$ cat src/rtl/alu_result_fifo.sv
// First-word-fall-through queue of ALU results and flags, with a sticky
// overflow indicator that remembers any accepted overflow until cleared.
module alu_result_fifo #(
  parameter int unsigned DEPTH = 4,
  parameter int unsigned WIDTH = 32
) (
  input  logic                       clk,
  input  logic                       rst,
  input  logic                       in_valid,
  output logic                       in_ready,
  input  logic [WIDTH-1:0]           in_y,
  input  logic                       in_cout,
  input  logic                       in_neg,
  input  logic                       in_zero,
  input  logic                       in_ovf,
  output logic                       out_valid,
  input  logic                       out_ready,
  output logic [WIDTH-1:0]           out_y,
  output logic [3:0]                 out_flags,
  output logic [$clog2(DEPTH):0]     count,
  output logic                       sticky_ovf,
  input  logic                       sticky_clr
);

  localparam int unsigned PW = $clog2(DEPTH);
  localparam int unsigned CW = $clog2(DEPTH) + 1;
  localparam int unsigned EW = WIDTH + 4;

  logic [EW-1:0] mem [DEPTH];
  logic [PW-1:0] wr_ptr;
  logic [PW-1:0] rd_ptr;
  logic [CW-1:0] count_q;
  logic          push;
  logic          pop;
  logic [EW-1:0] head;

  // Handshake decode uses registered occupancy only, so a pop never frees a slot in the same cycle.
  always_comb begin
    in_ready  = (count_q < CW'(DEPTH));
    out_valid = (count_q != '0);
    push      = in_valid && in_ready;
    pop       = out_valid && out_ready;
    head      = mem[rd_ptr];
    out_y     = '0;
    out_flags = '0;
    if (out_valid) begin
      out_y     = head[EW-1:4];
      out_flags = head[3:0];
    end
  end

  assign count = count_q;

  // Storage is not reset; the out_valid gate keeps stale entries off the outputs.
  always_ff @(posedge clk) begin
    if (push) begin
      mem[wr_ptr] <= {in_y, in_cout, in_neg, in_zero, in_ovf};
    end
  end

  always_ff @(posedge clk or posedge rst) begin
    if (rst) begin
      wr_ptr     <= '0;
      rd_ptr     <= '0;
      count_q    <= '0;
      sticky_ovf <= 1'b0;
    end else begin
      if (push) begin
        wr_ptr <= wr_ptr + PW'(1);
      end
      if (pop) begin
        rd_ptr <= rd_ptr + PW'(1);
      end
      case ({push, pop})
        2'b10:   count_q <= count_q + CW'(1);
        2'b01:   count_q <= count_q - CW'(1);
        default: count_q <= count_q;
      endcase
      // An overflow push on the same edge as a clear wins.
      if (push && in_ovf) begin
        sticky_ovf <= 1'b1;
      end else if (sticky_clr) begin
        sticky_ovf <= 1'b0;
      end
    end
  end

endmodule

$ cat config.mk
export PLATFORM = asap7
export DESIGN_NAME = alu_result_fifo
export DESIGN_NICKNAME = d
export VERILOG_FILES = /design/src/rtl/alu_result_fifo.sv
export SDC_FILE = /design/constraint.sdc
export NUM_CORES = 1
export LEC_CHECK = 0
export ABC_AREA = 1
export BUFFER_PORTS_ARGS = -buffer_cell BUFx2_ASAP7_75t_R
export CAP_MARGIN = 5
export CORE_AREA = 1 1 15.4 18.5
export CORNER = TC
export CTS_BUF_LIST = BUFx8_ASAP7_75t_R BUFx16f_ASAP7_75t_R
export DETAILED_ROUTE_END_ITERATION = 10
export DIE_AREA = 0 0 16.4 19.5
export SLEW_MARGIN = 20
export SYNTH_ARGS = -nofsm -noshare
export SYNTH_HDL_FRONTEND = slang
export SYNTH_SLANG_ARGS = --single-unit
$ cat constraint.sdc
# times in ps, capacitances in fF
create_clock -name clk -period 320 [get_ports clk]
set_input_delay 96 -clock clk [delete_from_list [all_inputs] [get_ports clk]]
set_output_delay 96 -clock clk [all_outputs]
set_load 2 [all_outputs]
After elaboration in Yosys (flattened, before gate mapping)
Memory sizes are Yosys's and may differ from the RTL's.
Index checks and enable logic that the tools add are counted.
{ "op_classes": {"n_addsub": 4, "mul": 0, "n_div": 0, "magnitude_cmp": 1, "eq_ne": 2, "n_shift": 0, "muxes": 7, "bitwise_logic": 0, "n_reduce_logical": 6} }
{ "op_table": {"columns": ["op", "n"], "rows": [
  ["32-bit two-way mux", 1],
  ["3-bit one-hot mux with 2 select lines", 1],
  ["2-bit by 1-bit adder with 2-bit output (second input constant)", 2],
  ["1-bit two-way mux", 4],
  ["4-bit two-way mux", 1],
  ["2-bit nonzero test", 2],
  ["3-bit by 1-bit adder with 3-bit output (second input constant)", 1],
  ["1-bit logical AND", 3],
  ["3-bit < comparator (second input constant)", 1],
  ["3-bit nonzero test", 1],
  ["3-bit by 1-bit subtractor with 3-bit output (second input constant)", 1],
  ["2-bit by 1-bit == test with 1-bit output (second input constant)", 1],
  ["2-bit == test (second input constant)", 1]
]} }
{ "totals": {"ff_bits": 8, "latch_bits": 0, "ram_bits": 144, "rom_bits": 0, "input_bits": 41, "out_inout_bits": 42, "wordCells": 25, "n_memories": 1} }
{ "memory_table": {"columns": ["name", "depth", "word_bits", "read_ports", "rd_clocked_by_memory_dff", "wr", "line_no", "source"], "rows": [
  ["mem", 4, 36, 1, 0, 1, "29", "logic [EW-1:0] mem [DEPTH];"]
]} }

Logic depth before layout (Yosys ltp)
Gate-level depths: netlist of run 1.
{ "depth": {"depth_word": 4, "ltp_mapped": 7, "mapped_depth_nobuf": 5} }

Worst setup path after synthesis of run 1
No wires, ideal clock.
{ "synth_timing": {"path_type": "register to output", "startpoint": "register count_q[2], in the netlist count[2]", "endpoint": "output out_y[10]", "arrival_time_ps": 205.6, "required_time_ps": 224.0, "path_slack_ps": 18.4, "stages_incl_launch_ff": 6, "path_buffers": 2, "cell_sequence": "DFFASRHQNx1 -> BUFx6f -> NAND3x2 -> INVx3 -> BUFx3 -> AOI21x1"} }
{ "synth_via": {"elab_chain_cells": 2} }
{ "synth_rtl": {"columns": ["element", "line_no", "source"], "rows": [
  ["start: declaration", "32", "logic [CW-1:0] count_q;"],
  ["start signal: assignment", "75", "2'b10: count_q <= count_q + CW'(1);"],
  ["start signal: assignment", "76", "2'b01: count_q <= count_q - CW'(1);"],
  ["start signal: assignment", "77", "default: count_q <= count_q;"],
  ["3-bit nonzero test", "40", "out_valid = (count_q != '0);"],
  ["via out_valid", "16", "output logic out_valid,"],
  ["32-bit two-way mux", "46", "if (out_valid) begin"],
  ["end: declaration", "18", "output logic [WIDTH-1:0] out_y,"]
]} }
The timed path passes the listed nets, and every way through them passes these cells.

Worst setup path in the final report of run 1
{ "layout_timing": {"startpoint": "register rd_ptr[1]", "endpoint": "output out_y[18]"} }
{ "layout_via": {"elab_chain_cells": 2} }
{ "layout_rtl": {"columns": ["element", "line_no", "source"], "rows": [
  ["start: declaration", "31", "logic [PW-1:0] rd_ptr;"],
  ["start signal: assignment", "72", "rd_ptr <= rd_ptr + PW'(1);"],
  ["memory read 4 x 36 bit", null, null],
  ["32-bit two-way mux", "46", null]
]} }
No other way between the ends.

==> impl_metrics.csv, run 1 <==
group,metric,value,unit
synth,synth_cell_types,24,
clocking,cts_buffer_depth,2,
route,viasPerCell,7.14,
clocking,insertion_delay,79,ps
setup_path,r2r_start,"count[2]$_DFFE_PP0P_",
status,violations,"setup timing",
synth,synth-seq-cells,152,
cells_and_area,multi_input_area,48.1,sq um
floorplan,start_util,40.3,%
timing,hold_violations,0,
cells_and_area,fillCellCount,1222,
run,cap_violations,0,
synth,synth_warnings,1,
clocking,cts.sinks,152,
synth,syn_inst,729,
placed_design,dpl.hpwl,1290,um
floorplan,die_y,19.5,um
synth,yosysTopAreaCell,"DFFHQNx1",
global_routing,overflow,0,
power,power_density,32100,mW/mm^2
route,dr.first_iter.drc_count,76,
cells_and_area,drive_above_1_share,36.9,%
floorplan,fp.dieW,16.4,um
setup_path,critPathKind,"flip-flop to output port",
setup_path,worstRegToRegCells,7,
setup_path,cp_slowest_stage_delay,70,ps
setup_path,critPathRequiredTime,224,ps
route,firstDrtPassIters,3,
global_routing,grt_pass1_wl,3280,um
setup_path,slowest_stage,"DFFASRHQNx1",
setup_path,crit_family,"buffers and inverters",
route,antenna_left,0,
placed_design,gp_congestion,0.538,
placed_design,port_buffers,82,
worst_hold_path,worst_hold_path_type,"input port to async pin",
clocking,ctsHoldBuffers,0,
global_routing,track_usage,8.03,%
synth,synthDominantCellAreaShare,42.0,%
clocking,numCtsBuffers,17,
cells_and_area,final_cell_count_no_fill,957,
setup_path,path_common_cell,"AO21x1",
synth,syn_area,99.9,sq um
setup_path,start_kind,"flip-flop",
timing,worst_slew_pin_slew,85.5,ps
global_routing,grt_start_max_net_pins,51,
cells_and_area,area_growth,17.2,%
timing,relSlewSlack,73.3,%
cells_and_area,final_net_count,858,
setup_path,crit_buf_inv,3,
synth,ys_seq_area_share,45.1,%
route,wl_per_cell,2.25,um
floorplan,core_area,248,sq um
timing,max_freq,2580,MHz
clocking,htreeDepth,4,
floorplan,die_area,320,sq um
timing,fin_crit,388,ps
timing,grt_setup_unrepaired,"yes",
setup_path,path_cells,"BUFx6f > BUFx12f > AO21x1 > AO21x1 > AOI21x1 > BUFx3",
timing,period_share,121,%
cells_and_area,diodes,0,
setup_path,end_kind,"output port",
status,status,"complete, but fails checks",
timing,fin_tns_setup,-2314,ps
floorplan,pin_count,83,
cells_and_area,seq_area,45.0,sq um
floorplan,num_rows,64,
clocking,path_clk_slew,12,ps
global_routing,first_global_vias,6589,
timing,setup_ws,-68.3,ps
setup_path,cp.arrival,292,ps
cells_and_area,fin_util,47.2,%
route,remaining_drc_errors,0,
synth,synth_area_leaders,"DFFHQNx1 (42%), OA21x2 (15%), NAND2x1 (13%)",
timing,finalSetupViolations,36,
timing,skew,6.94,ps
route,vias,6835,
route,routed_wl,2160,um
setup_path,cp_max_fo,13,
setup_path,reg2reg_setup_slack,31,ps
power,ir_drop,7730,uV
setup_path,r2r-end,"mem[0][17]$_DFFE_PP_",
synth,synth.avg_cell_area,0.137,sq um
clocking,cts_tree,"built",
placed_design,place_ws,9.26,ps
power,cellLeakagePower,0.0994,uW
timing,slew_viol_final,0,
placed_design,dp_cells,910,
clocking,root_buffer,"BUFx8",
-- routing by layer --
layer | wire, um | vias up | part of all wire, % | track usage (%)
M7 | 0 | - | 0 | 0
M6 | 0 | 0 | 0 | 0
M5 | 63 | 0 | 2.9 | 2.29
M4 | 174 | 69 | 8.1 | 2.72
M3 | 1070 | 347 | 50 | 16.4
M2 | 844 | 3787 | 39 | 17.7
M1 | - | 2632 | - | -
-- sequential cells by signal, summed over array words and instances, names as in the netlist --
signal,count
sticky_ovf,1
count,3
wr_ptr,2
rd_ptr,2
mem,144
-- cells in the mapped netlist --
library cell,count
OR3x1,4
NAND3x2,1
OAI21x1,3
NOR2x1,6
BUFx6f,21
XNOR2x2,1
TIEHIx1,1
XOR2x2,3
DFFASRHQNx1,8
NAND2x2,1
INVx3,1
AO32x1,1
INVx2,1
DFFHQNx1,144
AOI21x1,40
BUFx2,24
NAND2x1,149
AO21x1,145
AND2x2,1
BUFx3,15
NOR3x1,1
INVx1,12
OA21x2,144
NAND3x1,2
-- how the worst max path moves through the flow --
stage / from / end / slack, ps / cells past startpoint
floorplan: count[2]$_DFFE_PP0P_ / out_y[10] / 18 / 5
global placement: rd_ptr[1]$_DFFE_PP0P_ / out_y[18] / 10 / 5
detailed placement: rd_ptr[1]$_DFFE_PP0P_ / out_y[18] / 9 / 5
CTS: rd_ptr[1]$_DFFE_PP0P_ / out_flags[0] / -74 / 5
global route: rd_ptr[1]$_DFFE_PP0P_ / out_y[18] / -77 / 6
finish: rd_ptr[1]$_DFFE_PP0P_ / out_y[18] / -68 / 6
-- layout by cell type, fill, tap and decap left out, types with 3 or more instances in the layout --
cell type / synthesis / layout
BUFx8: 0 / 3
BUFx6f: 21 / 16
BUFx12f: 0 / 7
AO21x1: 145 / 145
INVx3: 1 / 4
DFFHQNx1: 144 / 144
BUFx2: 24 / 43
BUFx3: 15 / 53
NAND2x1: 149 / 149
OA21x2: 144 / 144
DFFASRHQNx1: 8 / 8
OAI21x1: 3 / 3
OR3x1: 4 / 4
AOI21x1: 40 / 40
INVx1: 12 / 12
NOR2x1: 6 / 6
BUFx16f: 0 / 18
INVx2: 1 / 8
XOR2x2: 3 / 3
TIEHIx1: 1 / 8
-- cell type report --
class	instances	area share, %
Tie cell	8	0.299
Multi-Input combinational cell	502	41.0
Timing Repair Buffer	122	10.5
Tap cell	128	3.19
Inverter	14	0.610
Clock buffer	21	5.38
Clock inverter	10	0.486
Sequential cell	152	38.4
-- logic make-up after synthesis --
family	share of synthesized area, %
flip-flops	45.1
other	0.0438
XOR/XNOR	0.642
buffers and inverters	6.79
AND/OR/NAND/NOR	14.9
AO/OA/AOI/OAI	32.5
-- what timing repair did --
action	CTS	global route
gates resized for setup	35	32
endpoints found under the setup margin	39	39
endpoints found under the hold margin	0	0
cloned	0	6
pin swaps	21	10
setup buffers	7	3
-- per-stage QoR --
step / total power, uW / hold slack, ps / area [sq um]
finish: 3760 / 30.8 / 117
global route: 3890 / 30.5 / 117
CTS: 3690 / 27.7 / 115
detailed placement: 2950 / 64.3 / 107
global placement: 2930 / 64.5 / 107
floorplan: 2650 / 63.0 / 100
-- report_power, final --
part           switching [uW]  total [uW]  internal [uW]  leakage [uW]
clock network             239         661            422        0.0104
registers                 184        1230           1050        0.0339
logic                     852        1870           1020        0.0550
Power figures use the tool's default switching activity.
==> inputs of run 2 (changes only) <==
==> constraint.sdc (replaced) <==
# times in ps, capacitances in fF
create_clock -name clk -period 320 [get_ports clk]
set_input_delay 32 -clock clk [delete_from_list [all_inputs] [get_ports clk]]
set_output_delay 32 -clock clk [all_outputs]
set_load 2 [all_outputs]
==> impl_metrics.csv, run 2 (same netlist as run 1, synthesis figures left out) <==
group,metric,value,unit
status,status,"complete, but fails checks",
status,violations,"setup timing",
clocking,cts_tree,"built",
power,swShare,34.0,%
timing,hold_violations,0,
power,seq_power_share,32.3,%
timing,skew,5.69,ps
cells_and_area,top_register,"mem",
run,cap_violations,0,
power,power_density,31000,mW/mm^2
cells_and_area,layout_common_cells,"NAND2x1 (149), AO21x1 (145), OA21x2 (144), DFFHQNx1 (144), BUFx2 (126)",
clocking,root_buffer,"BUFx8",
global_routing,first_global_vias,6982,
route,wl_per_cell,2.15,um
placed_design,gp_congestion,0.527,
timing,period_share,101,%
route,wl_m2,886,um
cells_and_area,stdcell_area,123,sq um
power,intPower,2510,uW
route,antenna_left,0,
clocking,path_clk_slew,13,ps
worst_hold_path,hp-start,"in_y[8]",
timing,finalSetupViolations,26,
floorplan,pin_count,83,
floorplan,core_area,248,sq um
global_routing,grt_start_max_net_pins,74,
setup_path,slowest_stage,"DFFASRHQNx1",
clocking,htreeDepth,4,
route,viasPerCell,6.89,
global_routing,overflow,0,
setup_path,path_cells,"INVx3 > BUFx6f > BUFx12f > AO21x1 > AO21x1 > AOI21x1 > BUFx3",
setup_path,cp_max_fo,6,
cells_and_area,largest_reg_flops,144,
timing,relSlewSlack,53.8,%
worst_hold_path,worst_hold_path_type,"input port to flip-flop",
placed_design,port_buffers,82,
route,wl_m3,1090,um
setup_path,critPathRequiredTime,288,ps
clocking,numCtsBuffers,17,
cells_and_area,final_net_count,934,
cells_and_area,final_common_cell,"NAND2x1",
floorplan,fp.dieW,16.4,um
setup_path,cp_slowest_stage_delay,69,ps
floorplan,num_rows,64,
setup_path,end_kind,"output port",
setup_path,critPathKind,"flip-flop to output port",
route,firstDrtPassIters,4,
timing,worst_slew_pin_slew,148,ps
floorplan,die_y,19.5,um
floorplan,die_area,320,sq um
placed_design,dpl-instance-area,106,sq um
global_routing,track_usage,8.71,%
power,ir_drop,8170,uV
route,routed_wl,2220,um
route,remaining_drc_errors,0,
setup_path,cp.arrival,293,ps
timing,grt_setup_unrepaired,"yes",
cells_and_area,final_cell_count_no_fill,1034,
clocking,insertion_delay,78,ps
setup_path,start_kind,"flip-flop",
setup_path,crit_start,"rd_ptr[1]$_DFFE_PP0P_",
power,combPwrFrac,49.8,%
placed_design,dp_cells,906,
route,vias,7122,
cells_and_area,area_growth,23.1,%
power,switching_power,1300,uW
floorplan,start_util,40.3,%
timing,max_freq,3080,MHz
power,cellLeakagePower,0.105,uW
power,clkPwrFrac,17.9,%
setup_path,r2r_start,"count[2]$_DFFE_PP0P_",
cells_and_area,diodes,0,
clocking,cts.sinks,152,
clocking,cts_buffer_depth,2,
global_routing,grt_pass1_wl,3530,um
setup_path,path_common_cell,"AO21x1",
timing,fin_crit,325,ps
route,dr.first_iter.drc_count,97,
timing,setup_ws,-4.65,ps
placed_design,dpl.hpwl,1270,um
cells_and_area,drive_above_1_share,42.2,%
route,dr_wl_m4,163,um
timing,slew_viol_final,0,
==> run 2: per-layer routing <==
metal,GRT usage [%],up-vias,share of wire (%)
M2,19.7,3939,40
M3,17.7,322,49
M1,-,2785,-
M7,0,-,0
M6,0,0,0
M4,2.19,76,7.3
M5,2.82,0,3.5
==> run 2: what timing repair did <==
action,4_1_cts,5_1_grt
endpoints found under the hold margin,155,10
setup endpoints to repair,36,36
resized for setup,69,6
setup buffers,8,0
pin swaps,14,6
hold buffers,75,5
gates cloned,9,0
==> run 2: path summary, 6_finish.rpt <==
kind	endpoint	slack, ps	depth (start not counted)
max	out_y[26]	-5	7
min	mem[3][12]$_DFFE_PP_	2	3
max reg2reg	mem[1][14]$_DFFE_PP_	12	6
min reg2reg	mem[2][21]$_DFFE_PP_	65	2
max in group asynchronous	count[2]$_DFFE_PP0P_	247	6
min in group asynchronous	rd_ptr[1]$_DFFE_PP0P_	14	5
==> run 2: through the flow <==
stage	worst slack, ps	utilization (%)	hold WS, ps	TNS [ps]	power, uW
2_1_floorplan	73.1	-	27.6	0	2650
3_3_place_gp	38.6	42.8	49.4	0	2910
3_5_place_dp	34.2	42.8	49.9	0	2930
4_1_cts	-6.54	49.4	0.109	-118	3820
5_1_grt	-13.9	49.6	0.0528	-389	3940
6_report	-4.65	49.6	2.44	-45.2	3810
==> run 2: area by class of cell <==
cell class                 count  area, sq um
fill                        1248          125
multi-input combinational    502         48.1
sequential                   152         45.0
timing repair buffer         198         18.1
clock buffer                  21         6.30
tap                          128         3.73
clock inverter                11        0.802
inverter                      14        0.685
tie                            8        0.350
==> run 2: critical path: cells and delay by family (launching register included) <==
kind,cells,cell delay (ps)
flip-flops,1,69
AO/OA/AOI/OAI,3,60
buffers and inverters,4,83
==> run 2: power groups by stage <==
| stage | Combinational (uW) | Clock (uW) | Sequential [uW] |
|---|---|---|---|
| global route | 1990 | 704 | 1240 |
| detailed placement | 1680 | 0 | 1250 |
| floorplan | 1430 | 0 | 1220 |
| global placement | 1660 | 0 | 1240 |
| finish | 1900 | 680 | 1230 |
| CTS | 1910 | 685 | 1230 |
==> inputs of run 3 (changes only) <==
--- a/config.mk
+++ b/config.mk
@@ -14,4 +14,5 @@
 export DETAILED_ROUTE_END_ITERATION = 10
 export DIE_AREA = 0 0 16.4 19.5
+export PLACE_DENSITY = 0.58
 export SLEW_MARGIN = 20
 export SYNTH_ARGS = -nofsm -noshare
==> constraint.sdc (replaced) <==
# times in ps, capacitances in fF
create_clock -name clk -period 320 [get_ports clk]
set_input_delay 32 -clock clk [delete_from_list [all_inputs] [get_ports clk]]
set_output_delay 32 -clock clk [all_outputs]
set_load 1 [all_outputs]
==> impl_metrics.csv, run 3 (same netlist as run 1, synthesis figures left out) <==
group,metric,value,unit
timing,hold_ws,1.33,ps
route,wl_per_cell,2.11,um
floorplan,pin_count,83,
power,cellLeakagePower,0.104,uW
global_routing,use_m2,18.1,%
cells_and_area,final_common_cell,"NAND2x1",
cells_and_area,stdcell_area,123,sq um
power,power_density,30600,mW/mm^2
cells_and_area,diodes,0,
route,antenna_left,0,
global_routing,grt_start_max_net_pins,55,
setup_path,critPathKind,"flip-flop to output port",
timing,finalSetupViolations,36,
global_routing,overflow,0,
setup_path,start_kind,"flip-flop",
cells_and_area,largest_reg_flops,144,
timing,slew_viol_final,0,
power,ir_drop,6790,uV
timing,max_freq,3030,MHz
placed_design,place_ws,43.8,ps
route,routed_wl,2170,um
timing,grt_setup_unrepaired,"yes",
cells_and_area,seq_area,45.0,sq um
timing,relSlewSlack,42.3,%
clocking,insertion_delay,78,ps
global_routing,grt_pass1_wl,3360,um
global_routing,track_usage,8.24,%
setup_path,cp.arrival,298,ps
global_routing,first_global_vias,6865,
status,status,"complete, but fails checks",
clocking,numCtsBuffers,17,
setup_path,path_common_cell,"AO21x1",
worst_hold_path,hp-start,"in_y[9]",
power,swShare,32.7,%
power,seq_power_share,32.7,%
worst_hold_path,holdPathEnd,"mem[1][13]$_DFFE_PP_",
global_routing,grtUsagem4,2.33,%
cells_and_area,layout_common_cells,"NAND2x1 (149), AO21x1 (145), OA21x2 (144), DFFHQNx1 (144), BUFx2 (129)",
cells_and_area,area_growth,22.8,%
route,wl_m2,859,um
cells_and_area,fin_util,49.4,%
placed_design,gp_congestion,0.528,
status,violations,"setup timing",
route,firstDrtPassIters,3,
setup_path,cp_max_fo,9,
setup_path,crit_family,"buffers and inverters",
setup_path,crit_buf_inv,4,
clocking,cts_buffer_depth,2,
power,clkPwrFrac,19.5,%
global_routing,grt_use_m3,17.1,%
power,intPower,2530,uW
timing,setup_ws,-9.50,ps
power,switching_power,1230,uW
route,vias,7116,
route,dr.first_iter.drc_count,125,
timing,fin_tns_setup,-185,ps
setup_path,worstRegToRegCells,6,
floorplan,die_y,19.5,um
cells_and_area,fillCellCount,1248,
timing,hold_violations,0,
worst_hold_path,worst_hold_path_type,"input port to flip-flop",
setup_path,r2r_start,"count[2]$_DFFE_PP0P_",
clocking,cts_tree,"built",
placed_design,dpl.hpwl,1220,um
clocking,path_clk_slew,13,ps
floorplan,die_area,320,sq um
setup_path,slowest_stage,"DFFASRHQNx1",
floorplan,num_rows,64,
worst_hold_path,whs_path_depth,3,
global_routing,top_usage_layer,"M2",
route,wl_m3,1110,um
setup_path,path_cells,"INVx3 > BUFx6f > BUFx12f > AO21x1 > AO21x1 > AOI21x1 > BUFx3",
placed_design,dpl-instance-area,106,sq um
setup_path,reg2reg_setup_slack,4,ps
power,combPwrFrac,47.8,%
floorplan,start_util,40.3,%
clocking,htreeDepth,4,
clocking,root_buffer,"BUFx8",
timing,skew,5.53,ps
timing,fin_crit,329,ps
route,viasPerCell,6.91,
route,remaining_drc_errors,0,
setup_path,cp_slowest_stage_delay,65,ps
cells_and_area,multi_input_area,48.1,sq um
clocking,cts.sinks,152,
timing,period_share,103,%
cells_and_area,top_register,"mem",
cells_and_area,final_net_count,930,
run,cap_violations,0,
floorplan,fp.dieW,16.4,um
cells_and_area,drive_above_1_share,42.0,%
floorplan,core_area,248,sq um
timing,worst_slew_pin_slew,185,ps
placed_design,port_buffers,82,
setup_path,r2r-end,"mem[1][18]$_DFFE_PP_",
setup_path,critPathRequiredTime,288,ps
route,dr_wl_m4,139,um
setup_path,end_kind,"output port",
==> run 3: changes by cell type in the layout (fill, tap and decap cells not counted), sizes merged <==
| cell | before | now |
|---|---|---|
| INV | 25 | 21 |
==> run 3: what timing repair did <==
action                                  in CTS  in global routing
endpoints found under the setup margin      36                 36
setup buffers                                4                  5
pin swaps                                   10                 14
gates resized for setup                     40                 28
hold buffers                                73                  7
gates cloned                                 4                  2
hold endpoints to repair                   155                 13
==> run 3: tightest hold or removal path, delay by kind of cell <==
| family | cells | cell delay, ps |
|---|---|---|
| buffers and inverters | 2 | 36 |
| AOI/OAI and AO/OA | 1 | 24 |
==> run 3: metrics by stage <==
step | total power [uW] | std cells
after floorplan | 2590 | 736
after CTS | 3690 | 1016
after global placement | 2840 | 903
after detailed placement | 2850 | 903
final | 3750 | 1030
after global routing | 3880 | 1030
==> run 3: how the worst max path moves through the flow <==
stage | slack, ps | from | end | cells after the start
final | -9 | rd_ptr[1]$_DFFE_PP0P_ | out_y[30] | 7
after global routing | -19 | rd_ptr[1]$_DFFE_PP0P_ | out_y[29] | 7
after CTS | -9 | rd_ptr[1]$_DFFE_PP0P_ | out_y[8] | 6
after detailed placement | 44 | count[2]$_DFFE_PP0P_ | mem[0][23]$_DFFE_PP_ | 5
after global placement | 45 | count[2]$_DFFE_PP0P_ | mem[0][23]$_DFFE_PP_ | 5
after floorplan | 81 | count[2]$_DFFE_PP0P_ | mem[1][26]$_DFFE_PP_ | 7
==> run 3: power groups by stage <==
| stage | Sequential, uW | Clock (uW) | Combinational [uW] |
|---|---|---|---|
| 6_report | 1230 | 730 | 1790 |
| 3_5_place_dp | 1250 | 0 | 1600 |
| 2_1_floorplan | 1220 | 0 | 1370 |
| 5_1_grt | 1240 | 755 | 1880 |
| 4_1_cts | 1230 | 736 | 1720 |
| 3_3_place_gp | 1250 | 0 | 1590 |
==> run 3: per-layer routing <==
layer	part of all wire [%]	vias to the layer above
M4	6.4	65
M7	0	-
M2	40	3961
M6	0	0
M3	51	313
M5	2.9	0
M1	-	2777
==> run 3: layout make-up <==
class                   instances  share of cell area [%]
well taps                     128                    3.04
clock buffers                  25                    5.82
repair buffers                194                    14.0
multi-input cells             502                    39.2
inverters                      14                   0.547
clock inverters                 7                   0.463
tie cells                       8                   0.285
flip-flops and latches        152                    36.7
